<file path="config.mk">
export PLATFORM = asap7
export DESIGN_NAME = mii_tx_arbiter_flat
export DESIGN_NICKNAME = d
export VERILOG_FILES = /design/src/rtl/mii_tx_arbiter_if.sv /design/src/rtl/mii_tx_arbiter.sv /design/src/flat_wrapper.sv
export SDC_FILE = /design/constraint.sdc
export NUM_CORES = 1
export LEC_CHECK = 0
export ABC_AREA = 0
export BUFFER_PORTS_ARGS = -buffer_cell BUFx2_ASAP7_75t_R
export CAP_MARGIN = 20
export CORE_ASPECT_RATIO = 0.6
export CORE_MARGIN = 1
export CORE_UTILIZATION = 42
export CORNER = BC
export DETAILED_ROUTE_END_ITERATION = 10
export GPL_ROUTABILITY_DRIVEN = 0
export PLACE_DENSITY = 0.72
export SETUP_SLACK_MARGIN = 15.0
export SLEW_MARGIN = 10
export SYNTH_ARGS = -nofsm -noshare
export SYNTH_HDL_FRONTEND = slang
export SYNTH_SLANG_ARGS = --single-unit
</file>
<file path="constraint.sdc">
# times in ps, capacitances in fF
create_clock -name mii_txclk -period 680 [get_ports mii_txclk]
set_input_delay 136 -clock mii_txclk [delete_from_list [all_inputs] [get_ports mii_txclk]]
set_output_delay 136 -clock mii_txclk [all_outputs]
set_load 2 [all_outputs]
</file>
<file path="src/rtl/mii_tx_arbiter_if.sv">
// Bundle between the two MAC-side frame sources, the arbiter and the
// SGMII bridge's MII TX inputs.
interface mii_tx_arbiter_if;
  logic       req0;
  logic       req1;
  logic [3:0] req0_txd;
  logic [3:0] req1_txd;
  logic       req0_tx_en;
  logic       req1_tx_en;
  logic       req0_tx_er;
  logic       req1_tx_er;
  logic       gnt0;
  logic       gnt1;
  logic [3:0] mii_txd;
  logic       mii_tx_en;
  logic       mii_tx_er;
  logic       jabber;
  logic       busy;

  modport master (
    output req0, req1, req0_txd, req1_txd, req0_tx_en, req1_tx_en,
           req0_tx_er, req1_tx_er,
    input  gnt0, gnt1, mii_txd, mii_tx_en, mii_tx_er, jabber, busy
  );

  modport slave (
    input  req0, req1, req0_txd, req1_txd, req0_tx_en, req1_tx_en,
           req0_tx_er, req1_tx_er,
    output gnt0, gnt1, mii_txd, mii_tx_en, mii_tx_er, jabber, busy
  );
endinterface

</file>
<file path="src/rtl/mii_tx_arbiter.sv">
// Frame-atomic round-robin arbiter sharing one MII TX port between two
// sources, with inter-frame gap, grant-to-start timeout and jabber abort.
module mii_tx_arbiter #(
  parameter int unsigned IFG_NIBBLES       = 24,
  parameter int unsigned START_TIMEOUT     = 16,
  parameter int unsigned MAX_FRAME_NIBBLES = 3044
) (
  input  logic            mii_txclk,
  input  logic            rst_l,
  mii_tx_arbiter_if.slave bus
);

  localparam logic [15:0] START_LAST = 16'(START_TIMEOUT - 1);
  localparam logic [15:0] FRAME_LAST = 16'(MAX_FRAME_NIBBLES - 1);
  localparam logic [15:0] IFG_LAST   = 16'(IFG_NIBBLES - 1);

  typedef enum logic [1:0] {IDLE, GRANT_WAIT, ACTIVE, IFG} state_t;

  state_t      state, state_nxt;
  logic [15:0] count, count_nxt;
  logic        gnt0_q, gnt1_q, gnt0_nxt, gnt1_nxt;
  logic        last_served, last_served_nxt;
  logic        pass, jabber_nxt;
  logic        sel_req, sel_en, sel_er;
  logic [3:0]  sel_txd;
  logic [3:0]  txd_q;
  logic        tx_en_q, tx_er_q, jabber_q, busy_q;

  // Only the granted source is ever looked at; gnt1 picks the mux leg.
  assign sel_req = gnt1_q ? bus.req1       : bus.req0;
  assign sel_en  = gnt1_q ? bus.req1_tx_en : bus.req0_tx_en;
  assign sel_er  = gnt1_q ? bus.req1_tx_er : bus.req0_tx_er;
  assign sel_txd = gnt1_q ? bus.req1_txd   : bus.req0_txd;

  always_comb begin
    state_nxt       = state;
    gnt0_nxt        = gnt0_q;
    gnt1_nxt        = gnt1_q;
    last_served_nxt = last_served;
    pass            = 1'b0;
    jabber_nxt      = 1'b0;
    case (state)
      IDLE: begin
        if (bus.req0 || bus.req1) begin
          state_nxt = GRANT_WAIT;
          if (bus.req0 && (!bus.req1 || last_served)) begin
            gnt0_nxt        = 1'b1;
            last_served_nxt = 1'b0;
          end else begin
            gnt1_nxt        = 1'b1;
            last_served_nxt = 1'b1;
          end
        end
      end
      GRANT_WAIT: begin
        if (sel_en) begin
          state_nxt = ACTIVE;
          pass      = 1'b1;
        end else if (!sel_req || count == START_LAST) begin
          state_nxt = IDLE;
          gnt0_nxt  = 1'b0;
          gnt1_nxt  = 1'b0;
        end else begin
          pass = 1'b1;
        end
      end
      ACTIVE: begin
        if (!sel_en) begin
          state_nxt = IFG;
          gnt0_nxt  = 1'b0;
          gnt1_nxt  = 1'b0;
        end else if (count == FRAME_LAST) begin
          state_nxt  = IFG;
          gnt0_nxt   = 1'b0;
          gnt1_nxt   = 1'b0;
          jabber_nxt = 1'b1;
        end else begin
          pass = 1'b1;
        end
      end
      IFG: begin
        if (count == IFG_LAST) state_nxt = IDLE;
      end
      default: state_nxt = IDLE;
    endcase
  end

  // Counter restarts from zero on every state entry and idles at zero.
  assign count_nxt = (state_nxt != state || state == IDLE) ? '0 : count + 16'd1;

  always_ff @(posedge mii_txclk or negedge rst_l) begin
    if (!rst_l) begin
      state       <= IDLE;
      count       <= '0;
      gnt0_q      <= 1'b0;
      gnt1_q      <= 1'b0;
      last_served <= 1'b1;
      txd_q       <= '0;
      tx_en_q     <= 1'b0;
      tx_er_q     <= 1'b0;
      jabber_q    <= 1'b0;
      busy_q      <= 1'b0;
    end else begin
      state       <= state_nxt;
      count       <= count_nxt;
      gnt0_q      <= gnt0_nxt;
      gnt1_q      <= gnt1_nxt;
      last_served <= last_served_nxt;
      txd_q       <= pass ? sel_txd : '0;
      tx_en_q     <= pass & sel_en;
      tx_er_q     <= pass & sel_er;
      jabber_q    <= jabber_nxt;
      busy_q      <= (state_nxt != IDLE);
    end
  end

  assign bus.gnt0      = gnt0_q;
  assign bus.gnt1      = gnt1_q;
  assign bus.mii_txd   = txd_q;
  assign bus.mii_tx_en = tx_en_q;
  assign bus.mii_tx_er = tx_er_q;
  assign bus.jabber    = jabber_q;
  assign bus.busy      = busy_q;

endmodule
</file>
<file path="src/flat_wrapper.sv">
// flat-port wrapper written by rule: the top's interface ports become plain ports
module mii_tx_arbiter_flat 
#(
  parameter int unsigned IFG_NIBBLES       = 24,
  parameter int unsigned START_TIMEOUT     = 16,
  parameter int unsigned MAX_FRAME_NIBBLES = 3044
)
  (mii_txclk, rst_l, bus_req0, bus_req1, bus_req0_txd, bus_req1_txd, bus_req0_tx_en, bus_req1_tx_en, bus_req0_tx_er, bus_req1_tx_er, bus_gnt0, bus_gnt1, bus_mii_txd, bus_mii_tx_en, bus_mii_tx_er, bus_jabber, bus_busy);
  mii_tx_arbiter_if bus_i ();
  input  logic mii_txclk;
  input  logic rst_l;
  input wire logic [$bits(bus_i.req0)-1:0] bus_req0;
  input wire logic [$bits(bus_i.req1)-1:0] bus_req1;
  input wire logic [$bits(bus_i.req0_txd)-1:0] bus_req0_txd;
  input wire logic [$bits(bus_i.req1_txd)-1:0] bus_req1_txd;
  input wire logic [$bits(bus_i.req0_tx_en)-1:0] bus_req0_tx_en;
  input wire logic [$bits(bus_i.req1_tx_en)-1:0] bus_req1_tx_en;
  input wire logic [$bits(bus_i.req0_tx_er)-1:0] bus_req0_tx_er;
  input wire logic [$bits(bus_i.req1_tx_er)-1:0] bus_req1_tx_er;
  output wire logic [$bits(bus_i.gnt0)-1:0] bus_gnt0;
  output wire logic [$bits(bus_i.gnt1)-1:0] bus_gnt1;
  output wire logic [$bits(bus_i.mii_txd)-1:0] bus_mii_txd;
  output wire logic [$bits(bus_i.mii_tx_en)-1:0] bus_mii_tx_en;
  output wire logic [$bits(bus_i.mii_tx_er)-1:0] bus_mii_tx_er;
  output wire logic [$bits(bus_i.jabber)-1:0] bus_jabber;
  output wire logic [$bits(bus_i.busy)-1:0] bus_busy;
  assign bus_i.req0 = bus_req0;
  assign bus_i.req1 = bus_req1;
  assign bus_i.req0_txd = bus_req0_txd;
  assign bus_i.req1_txd = bus_req1_txd;
  assign bus_i.req0_tx_en = bus_req0_tx_en;
  assign bus_i.req1_tx_en = bus_req1_tx_en;
  assign bus_i.req0_tx_er = bus_req0_tx_er;
  assign bus_i.req1_tx_er = bus_req1_tx_er;
  assign bus_gnt0 = bus_i.gnt0;
  assign bus_gnt1 = bus_i.gnt1;
  assign bus_mii_txd = bus_i.mii_txd;
  assign bus_mii_tx_en = bus_i.mii_tx_en;
  assign bus_mii_tx_er = bus_i.mii_tx_er;
  assign bus_jabber = bus_i.jabber;
  assign bus_busy = bus_i.busy;
  mii_tx_arbiter #(.IFG_NIBBLES(IFG_NIBBLES), .START_TIMEOUT(START_TIMEOUT), .MAX_FRAME_NIBBLES(MAX_FRAME_NIBBLES)) u_core (.mii_txclk(mii_txclk), .rst_l(rst_l), .bus(bus_i));
endmodule
</file>
==> reports/results.tsv, run 1 <==
stage	metric	value	unit
critical_path	worstPathArrival	148	ps
worst_hold_path	hold_path.class	reg -> reg	
synthesis	synth_area	24.6	µm²
die	die_h	7.92	µm
critical_path	r2r-end	u_core.count[15]	
power_and_ir_drop	p_sw_share	40.2	%
clocking	hold_buffers	0	
critical_path	cp_max_fo	9	
critical_path	required	544	ps
placement	port_buffers	25	
timing	clock-skew-final	2.67	ps
power_and_ir_drop	internal_power	151	µW
synthesis	yosysWarnings	1	
drt	vias	1768	
clocking	clk_latency	36	ps
timing	fmax	3520	MHz
power_and_ir_drop	ir_worst_vdd	2.04	mV
power_and_ir_drop	p_sw	101	µW
drt	dr.pass1.iters	2	
critical_path	crit_path_top_delay_cell	DFFASRHQNx1	
critical_path	crit_chain	INVx2, BUFx2	
drt	drc	0	
timing	slew_headroom	69.7	%
power_and_ir_drop	pwr-share-clk	15.5	%
finish	nets	233	
clocking	cts_resized	0	
synthesis	postSynthCellCount	165	
power_and_ir_drop	leakagePower	0.0142	µW
global_route	gr-total-overflow	0	
timing	fin_crit	284	ps
finish	fillCellCount	296	
synthesis	synth_top_area_share	44.8	%
critical_path	max_stage_delay	65	ps
critical_path	end_kind	output port	
placement	placed_cells	252	
timing	finalHoldViolations	0	
clocking	clkSinkCount	29	
clocking	cts.clk_slew.worst_paths	19	ps
drt	drt_wl_total	445	µm
critical_path	rr_worst_depth	5	
outcome	status	completed	
synthesis	synth_seq_cells	29	
drt	first_iter_violations	41	
finish	drive_above_1_share	42.4	%
timing	fin_setup_tns	0	ps
critical_path	startpoint_type	flop	
timing	rsz0062_at_grt	false	
die	die-area	94.0	µm²
clocking	cts_setup_buffers	0	
drt	antenna_left	0	
synthesis	synth.largest_area_cell	DFFASRHQNx1	
clocking	cts_tree	done	
finish	syn_to_final_growth	16.9	%
worst_hold_path	hp-start	u_core.last_served	
die	num_rows	21	
power_and_ir_drop	combPwrFrac	48.0	%
critical_path	r2r_slack	435	ps
finish	diodes	0	
global_route	grt_pass1_wl	756	µm
timing	setup_viol	0	
timing	tightest_slew	97.1	ps
power_and_ir_drop	pwr-share-seq	36.5	%
die	initial_core_util	44.1	%
critical_path	r2r_start	u_core.count[0]	
drt	drt-wirelength-per-cell	1.72	µm
finish	fin_cells	259	
global_route	grt_start_max_net_pins	30	
die	core_area	55.7	µm²
clocking	clock-root-buffer	BUFx2	
timing	slew_viol_final	0	
timing	min_period_over_period	41.8	%
worst_hold_path	holdPathEnd	u_core.last_served	
placement	hpwlAfterDp	336	µm
global_route	grt_pass1_vias	1634	
drt	vias_per_cell	6.83	
synthesis	synth-seq-area-share	44.8	%
synthesis	synth_cell_type_count	32	
power_and_ir_drop	power_per_cell_area	8790	nW/µm²
flow_run	maxCapViolations	0	
clocking	cts.htree.levels	2	
die	die_w	11.9	µm
clocking	clockBufferDepth	2	
clocking	cts_made_buffers	5	
worst_hold_path	whs_path_depth	1	
die	io_pins	26	
synthesis	synth.avg_cell_area	0.149	µm²
synthesis	synth.area.top_cells	DFFASRHQNx1 45%, OA21x2 7.1%, OA211x2 5.7%, OAI21x1 4.8%, XOR2x2 4.6%	
critical_path	worstSetupPathType	reg -> out	
global_route	grtUsageTotal	6.54	%
## synth_stat cells
cell / count
XOR2x2: 7
DFFASRHQNx1: 29
AND2x2: 11
AO21x1: 8
BUFx2: 4
OR3x1: 6
OR5x1: 1
INVx2: 1
AND5x1: 1
AND3x1: 4
INVx1: 15
OA211x2: 12
NAND2x1: 7
OR4x2: 5
AO22x1: 1
OA33x2: 1
NAND3x1: 2
OR2x2: 3
TIEHIx1: 1
NOR2x1: 4
AO211x2: 1
OA21x2: 17
BUFx6f: 1
OAI21x1: 10
BUFx4f: 1
AND4x1: 3
OR3x4: 1
OR4x1: 3
OA31x2: 1
AOI21x1: 1
NOR3x1: 1
BUFx3: 2
## cell usage in the layout (no fill, tap or decap), drive strengths merged
cell,Yosys,layout
BUF,8,32
DFFASRHQN,29,29
TIEHI,1,29
OA21,17,17
INV,16,16
OA211,12,12
AND2,11,11
OAI21,10,10
AO21,8,8
OR4,8,8
NAND2,7,7
XOR2,7,7
OR3,7,7
NOR2,4,4
AND3,4,4
AND4,3,3
OR2,3,3
NAND3,2,2
AND5,1,1
AOI21,1,1
OA31,1,1
AO22,1,1
OR5,1,1
NOR3,1,1
AO211,1,1
OA33,1,1
## power by group through the flow
stage | sequential (µW) | clock, µW | combinational (µW)
after floorplan | 80.1 | 0 | 95.3
after global placement | 93.5 | 0 | 119
after detailed placement | 93.5 | 0 | 120
after CTS | 92.0 | 39.1 | 121
after global routing | 93.8 | 41.3 | 126
final | 92.1 | 39.0 | 121
## registers in the layout, indices dropped and copies added (netlist names)
name and count:
u_core.count 16, u_core.bus.mii_txd 4, u_core.bus.mii_tx_er 1, u_core.bus.gnt0 1, u_core.bus.mii_tx_en 1, u_core.bus.jabber 1, u_core.state 2, u_core.bus.busy 1
u_core.last_served 1, u_core.bus.gnt1 1
## through the flow
stage | power (µW) | hold WS, ps | util, % | instance area [µm²] | setup slack [ps]
after floorplan | 175 | 36.3 | - | 25.8 | 401
after global placement | 213 | 37.8 | 50.4 | 28.1 | 379
after detailed placement | 214 | 38.7 | 50.4 | 28.1 | 376
after CTS | 252 | 38.7 | 51.5 | 28.7 | 396
after global routing | 261 | 40.0 | 51.5 | 28.7 | 391
final | 252 | 38.7 | 51.5 | 28.7 | 396
## worst max path at each step
stage                     from               end  slack [ps]  depth (start not counted)
2_1_floorplan   bus_req0_tx_en  u_core.count[10]         401                          6
3_3_place_gp          bus_req0   u_core.count[3]         379                          6
3_5_place_dp          bus_req0  u_core.count[10]         376                          6
4_1_cts        u_core.bus.gnt1          bus_gnt1         396                          2
5_1_grt        u_core.bus.gnt1          bus_gnt1         391                          2
6_report       u_core.bus.gnt1          bus_gnt1         396                          2
## worst max-delay path: cells and delay by family, from the launching register on
kind,cells,cell delay [ps]
buf+inv,2,46
flops,1,65
## final cells by class
type	instances	area, µm²	area share (%)
clock buffer	7	0.612	2.13
inverter	16	0.714	2.49
multi-input combinational	111	12.1	42.1
sequential	29	11.0	38.3
tap	42	1.22	4.27
tie	29	1.27	4.42
timing repair buffer	25	1.82	6.35
## kinds of logic after synthesis
logic type / after synthesis / share of synthesized area, %
AO/OA/AOI/OAI: 52 / 23.8
AND/OR/NAND/NOR: 52 / 20.8
XOR/XNOR: 7 / 4.57
flip-flops: 29 / 44.8
other: 1 / 0.178
buffers and inverters: 24 / 5.88
## per-layer routing
layer	up-vias	global-route usage [%]	wire length, µm
M1	655	-	-
M2	985	17.7	201
M3	106	9.98	176
M4	22	2.56	48
M5	0	2.33	19
M6	0	0	0
M7	-	0	0
No activity file was read; power rests on OpenSTA's default activity.
==> run 2: changes to the inputs <==
--- a/config.mk
+++ b/config.mk
@@ -5,7 +5,7 @@
 export SDC_FILE = /design/constraint.sdc
 export NUM_CORES = 1
 export LEC_CHECK = 0
-export ABC_AREA = 0
+export ABC_AREA = 1
 export BUFFER_PORTS_ARGS = -buffer_cell BUFx2_ASAP7_75t_R
 export CAP_MARGIN = 20
 export CORE_ASPECT_RATIO = 0.6
@@ -14,7 +14,7 @@
 export CORNER = BC
 export DETAILED_ROUTE_END_ITERATION = 10
 export GPL_ROUTABILITY_DRIVEN = 0
-export PLACE_DENSITY = 0.72
+export PLACE_DENSITY = 0.71
 export SETUP_SLACK_MARGIN = 15.0
 export SLEW_MARGIN = 10
 export SYNTH_ARGS = -nofsm -noshare
==> constraint.sdc (replaced) <==
# times in ps, capacitances in fF
create_clock -name mii_txclk -period 280 [get_ports mii_txclk]
set_input_delay 56 -clock mii_txclk [delete_from_list [all_inputs] [get_ports mii_txclk]]
set_output_delay 56 -clock mii_txclk [all_outputs]
set_load 2 [all_outputs]
==> reports/results.tsv, run 2 <==
stage	metric	value	unit	change
drt	drc	0		unchanged
die	io_pins	26		unchanged
die	core_area	66.1	µm²	+19%
finish	regMostFlops	u_core.count		
finish	layout_common_cells	30 x INVx1, 29 x DFFASRHQNx1, 29 x TIEHIx1, 28 x BUFx2, 27 x NOR2x1		
timing	finalHoldViolations	0		unchanged
critical_path	rr_worst_depth	9		+4
clocking	cts.htree.levels	2		unchanged
critical_path	required	224	ps	-320 ps
finish	nets	278		+19%
die	num_rows	23		+9.5%
synthesis	synth.area.top_cells	DFFASRHQNx1 38%, NOR2x1 8.2%, AOI21x1 8.1%, NAND2x1 7.3%, NOR2x2 6.1%		
finish	final_common_cell	INVx1		
global_route	grt_pass1_wl	732	µm	-3.2%
clocking	cts_setup_buffers	0		unchanged
power_and_ir_drop	leakagePower	0.0155	µW	+8.6%
critical_path	r2r-end	u_core.count[4]		
synthesis	synthFlopType	DFFASRHQNx1		
drt	dr.pass1.iters	2		unchanged
clocking	clockBufferDepth	2		unchanged
critical_path	end_kind	output port		
critical_path	r2r_start	u_core.count[4]		
finish	syn_to_final_growth	16.4	%	
critical_path	path_delay_family	flip-flops		
global_route	grtUsageTotal	5.37	%	-1.2 points
timing	slew_viol_final	0		unchanged
clocking	cts.clk_slew.worst_paths	14	ps	-5 ps
critical_path	r2r_slack	50	ps	-385 ps
die	die_h	8.41	µm	+6.2%
worst_hold_path	hold_path.class	in -> reg		
drt	m4_length	41	µm	-15%
critical_path	crit_path_top_delay_cell	DFFASRHQNx1		
clocking	cts_resized	0		unchanged
drt	drt_wl_total	434	µm	-2.5%
placement	dp_slack	51.3	ps	-325 ps
drt	wl_m3	176	µm	unchanged
placement	hpwlAfterDp	358	µm	+6.6%
flow_run	maxCapViolations	0		unchanged
global_route	gr-total-overflow	0		unchanged
die	die_w	12.7	µm	+6.9%
drt	first_iter_violations	23		-44%
clocking	cts_tree	done		
clocking	clock-root-buffer	BUFx4		
synthesis	synthTopCellsByCount	30 x INVx1, 29 x DFFASRHQNx1, 27 x NOR2x1, 24 x NAND2x1, 20 x AOI21x1		
worst_hold_path	whs_path_depth	3		+2
critical_path	cp_num_buf_inv	2		unchanged
clocking	clkSinkCount	29		unchanged
timing	tightest_slew	105	ps	+7.98 ps
timing	fin_crit	231	ps	
outcome	status	completed		
synthesis	synth_top_area_share	38.2	%	-6.6 points
die	initial_core_util	43.6	%	-0.47 points
worst_hold_path	hp-start	bus_req1_tx_er		
critical_path	crit_chain	INVx1, BUFx2		
power_and_ir_drop	p_total	680	µW	+170%
finish	fin_cells	309		+19%
power_and_ir_drop	ir_worst_vdd	6.27	mV	+210%
global_route	grt_pass1_vias	1611		-1.4%
synthesis	synth_compound_area_share	14.1	%	-9.7 points
finish	largest_register_ffs	16		unchanged
synthesis	synth_seq_cells	29		unchanged
synthesis	postSynthCellCount	204		+24%
synthesis	synth_comb_area_leader	simple AND/OR/NAND/NOR gates		
worst_hold_path	holdPathEnd	u_core.bus.mii_tx_er		
critical_path	max_stage_delay	69	ps	+4 ps
power_and_ir_drop	power_per_cell_area	20300	nW/µm²	+130%
finish	diodes	0		unchanged
timing	slew_headroom	67.2	%	-2.5 points
synthesis	synth-seq-area-share	38.2	%	-6.6 points
clocking	cts_made_buffers	5		unchanged
drt	top_layer	M5		
synthesis	yosysWarnings	1		unchanged
finish	drive_above_1_share	29.3	%	-13 points
placement	port_buffers	25		unchanged
synthesis	synth_cell_type_count	23		-28%
critical_path	worstPathArrival	175	ps	+27 ps
synthesis	synth_area	28.8	µm²	+17%
drt	drt-wirelength-per-cell	1.40	µm	-18%
drt	m2_length	203	µm	+1.0%
synthesis	synth-xor-area-share	5.57	%	+1.0 points
global_route	grt_start_max_net_pins	30		unchanged
timing	min_period_over_period	82.6	%	
timing	rsz0062_at_grt	false		
synthesis	synth-async-reset-ratio	100	%	unchanged
drt	vias	1769		+0.057%
synthesis	synth.avg_cell_area	0.141	µm²	-5.1%
timing	fin_setup_tns	0	ps	unchanged
critical_path	worstSetupPathType	reg -> out		
clocking	clk_latency	39	ps	+4 ps
synthesis	synth_simple_gate_area_share	34.6	%	+14 points
finish	fillCellCount	336		+14%
drt	antenna_left	0		unchanged
critical_path	cp_max_fo	11		+2
synthesis	synth_fa_ha_area_share	0	%	unchanged
drt	vias_per_cell	5.72		-16%
timing	fin_ws	48.7	ps	-347 ps
timing	fmax	4320	MHz	
synthesis	synth.largest_area_cell	DFFASRHQNx1		
timing	clock-skew-final	1.93	ps	-0.740 ps
critical_path	startpoint_type	flop		
die	die-area	107	µm²	+14%
synthesis	yosys.cell_count.top_type	INVx1		
clocking	hold_buffers	0		unchanged
timing	setup_viol	0		unchanged
placement	placed_cells	301		+19%
-- run 2: cell types whose count changed after synthesis, moves of 5 or more --
cell     change
NOR2x2      +12
NAND2x1     +17
AOI21x1     +19
INVx1       +15
NAND3x1      +7
OR4x2        -5
NOR2x1      +23
NAND2x2      +5
OA21x2      -15
OA211x2     -12
OR3x1        -6
-- run 2: cell families (layout without fill, tap and decap cells) --
group	Yosys count	after routing
xor gates and xnor gates	10	10
buffers and inverters	37	68
other	1	29
DFF	29	29
AOI/OAI and AO/OA	36	36
and+or+nand+nor	91	91
-- run 2: worst register-to-register path: cells and delay by family, from the launching register on --
family	cells	stage delay (ps)
DFF	1	60
AOI/OAI and AO/OA	3	58
and+or+nand+nor	4	53
buffers and inverters	2	47
-- run 2: final cells by class --
type | instances | area [µm²] | area share (%)
inverters | 34 | 1.57 | 4.70
clock buffers | 8 | 0.729 | 2.18
tie cells | 29 | 1.27 | 3.79
well taps | 46 | 1.34 | 4.00
flip-flops and latches | 29 | 11.0 | 32.8
multi-input cells | 137 | 15.6 | 46.6
repair buffers | 26 | 1.97 | 5.87
-- run 2: metrics by stage --
stage | util (%) | instance area (µm²) | hold WS (ps)
floorplan | - | 30.0 | 30.2
global placement | 49.6 | 32.8 | 39.2
detailed placement | 49.6 | 32.8 | 39.9
CTS | 50.7 | 33.5 | 28.3
global route | 50.7 | 33.5 | 28.0
finish | 50.7 | 33.5 | 28.6
-- run 2: routing by layer --
metal  vias up  global-route usage (%)
M7           -                       0
M3          85                    8.72
M5           0                    1.64
M1         710                       -
M2         959                    13.7
M6           0                       0
M4          15                    2.39
-- run 2: worst max-delay path by stage --
stage / startpoint / end / slack (ps) / cells after the start
6_report: u_core.bus.gnt1 / bus_gnt1 / 49 / 2
5_1_grt: u_core.count[4] / u_core.count[4] / 41 / 9
4_1_cts: u_core.bus.gnt1 / bus_gnt1 / 48 / 2
3_5_place_dp: u_core.count[4] / u_core.count[4] / 51 / 9
3_3_place_gp: u_core.count[4] / u_core.count[4] / 55 / 9
2_1_floorplan: u_core.count[4] / u_core.count[13] / 71 / 9
-- run 2: report_power, final --
part	total (µW)	switching, µW	internal, µW
sequential	206	36.4	169
combinational	367	238	129
clock	108	51.5	56.3
total	680	326	354
==> run 3: changes to the inputs <==
==> constraint.sdc (replaced) <==
# times in ps, capacitances in fF
create_clock -name mii_txclk -period 230 [get_ports mii_txclk]
set_input_delay 46 -clock mii_txclk [delete_from_list [all_inputs] [get_ports mii_txclk]]
set_output_delay 46 -clock mii_txclk [all_outputs]
set_load 2 [all_outputs]
==> reports/results.tsv, run 3 (synthesis gave the netlist of run 2 again) <==
stage	metric	value	unit	change
clocking	cts.clk_slew.worst_paths	15	ps	about the same
finish	largest_register_ffs	16		unchanged
clocking	cts_made_buffers	5		unchanged
timing	slew_viol_final	0		unchanged
placement	port_buffers	25		unchanged
die	core_area	66.1	µm²	unchanged
clocking	clk_latency	40	ps	about the same
die	die_h	8.41	µm	unchanged
timing	fmax	4830	MHz	
clocking	clockBufferDepth	2		unchanged
clocking	cts_tree	done		
critical_path	worstPathArrival	233	ps	+58 ps
finish	final_core_util	53.3	%	+2.5 points
die	die_w	12.7	µm	unchanged
critical_path	end_kind	flop		
worst_hold_path	hold_path.class	in -> async		
finish	nets	292		+5.0%
clocking	clock-root-buffer	BUFx4		
finish	diodes	0		unchanged
clocking	cts.htree.levels	2		unchanged
drt	antenna_left	0		unchanged
timing	setup_viol	0		unchanged
critical_path	startpoint_type	flop		
drt	first_iter_violations	24		+4.3%
global_route	grt_start_max_net_pins	17		-43%
die	initial_core_util	43.6	%	unchanged
die	num_rows	23		unchanged
global_route	gr-total-overflow	0		unchanged
die	die-area	107	µm²	unchanged
placement	placed_cells	305		+1.3%
placement	hpwlAfterDp	367	µm	+2.6%
timing	fin_setup_tns	0	ps	unchanged
global_route	grtUsageTotal	5.71	%	+0.34 points
critical_path	crit_chain	INVx1, NOR2x2, NAND3x2, OAI21x1, NAND2x2, AOI21x1, BUFx6f, AOI21x1		
die	io_pins	26		unchanged
global_route	grt_pass1_vias	1636		+1.6%
timing	rsz0062_at_grt	false		
drt	dr.pass1.iters	2		unchanged
finish	final_common_cell	INVx1		
critical_path	max_stage_delay	57	ps	-13 ps
finish	drive_above_1_share	33.2	%	+3.9 points
power_and_ir_drop	power_per_cell_area	25600	nW/µm²	+26%
outcome	status	completed		
critical_path	crit_top_cell	AOI21x1		
critical_path	cp_max_fo	16		+5
power_and_ir_drop	ir_worst_vdd	10.3	mV	+65%
timing	fin_crit	207	ps	
timing	finalHoldViolations	0		unchanged
critical_path	worstSetupPathType	reg -> reg		
critical_path	crit_path_top_delay_cell	DFFASRHQNx1		
critical_path	required	256	ps	+32 ps
timing	tightest_slew	60.3	ps	-44.8 ps
drt	vias_per_cell	5.57		-2.8%
drt	drt_wl_total	449	µm	+3.5%
drt	vias	1798		+1.6%
timing	slew_headroom	81.2	%	+14 points
finish	regMostFlops	u_core.count		
global_route	grt_pass1_wl	766	µm	+4.6%
flow_run	maxCapViolations	0		unchanged
critical_path	path_delay_family	flip-flops		
critical_path	cp_num_buf_inv	2		unchanged
finish	fin_cells	323		+4.5%
drt	drt-wirelength-per-cell	1.39	µm	-1.0%
finish	syn_to_final_growth	22.2	%	
timing	min_period_over_period	90.0	%	
clocking	clkSinkCount	29		unchanged
drt	drc	0		unchanged
power_and_ir_drop	leakagePower	0.0176	µW	+14%
timing	clock-skew-final	2.29	ps	+0.362 ps
finish	layout_common_cells	30 x INVx1, 29 x DFFASRHQNx1, 29 x TIEHIx1, 27 x NOR2x1, 26 x BUFx2		
==> run 3: metal layers <==
layer / global-route usage, % / wire length, µm / vias up
M1: - / - / 737
M2: 15.3 / 220 / 973
M3: 8.72 / 171 / 70
M4: 2.06 / 41 / 18
M5: 2.17 / 16 / 0
M6: 0 / 0 / 0
M7: 0 / 0 / -
==> run 3: final cells by class <==
type | count | area [µm²]
timing repair buffer | 40 | 3.19
sequential | 29 | 11.0
multi-input combinational | 137 | 15.8
tie | 29 | 1.27
clock buffer | 8 | 1.05
fill | 370 | 30.9
inverter | 34 | 1.57
tap | 46 | 1.34
==> run 3: power breakdown <==
group	switching, µW	leakage [µW]	internal (µW)
clock network	67.8	0.000881	116
registers	33.2	0.00305	206
logic	306	0.0137	173
total	407	0.0176	494
==> run 3: what timing repair did <==
action                     CTS  global route
pin swaps                    0             2
resized for setup            0             1
hold buffers                 0             0
setup buffers                1             9
setup endpoints to repair    1             4
==> run 3: through the flow <==
stage / hold WS (ps) / total power, µW / cell area [µm²] / setup slack [ps]
after floorplan: 20.2 / 653 / 30.0 / 21.1
after global placement: 39.3 / 713 / 33.1 / 23.0
after detailed placement: 40.0 / 714 / 33.1 / 16.7
after CTS: 11.7 / 902 / 34.3 / 15.8
after global routing: 9.84 / 938 / 35.2 / 15.8
final: 11.0 / 901 / 35.2 / 22.9
==> run 3: final timing paths <==
path,startpoint,end,slack [ps],cells after the start
max,u_core.count[5],u_core.count[13],23,8
max in group asynchronous,rst_l,u_core.count[9],176,2
min,rst_l,u_core.count[5],11,1
max reg2reg,u_core.count[5],u_core.count[13],23,8
min in group mii_txclk,bus_req1_txd[1],u_core.bus.mii_txd[1],18,3
min reg2reg,u_core.bus.gnt0,u_core.bus.gnt0,40,1
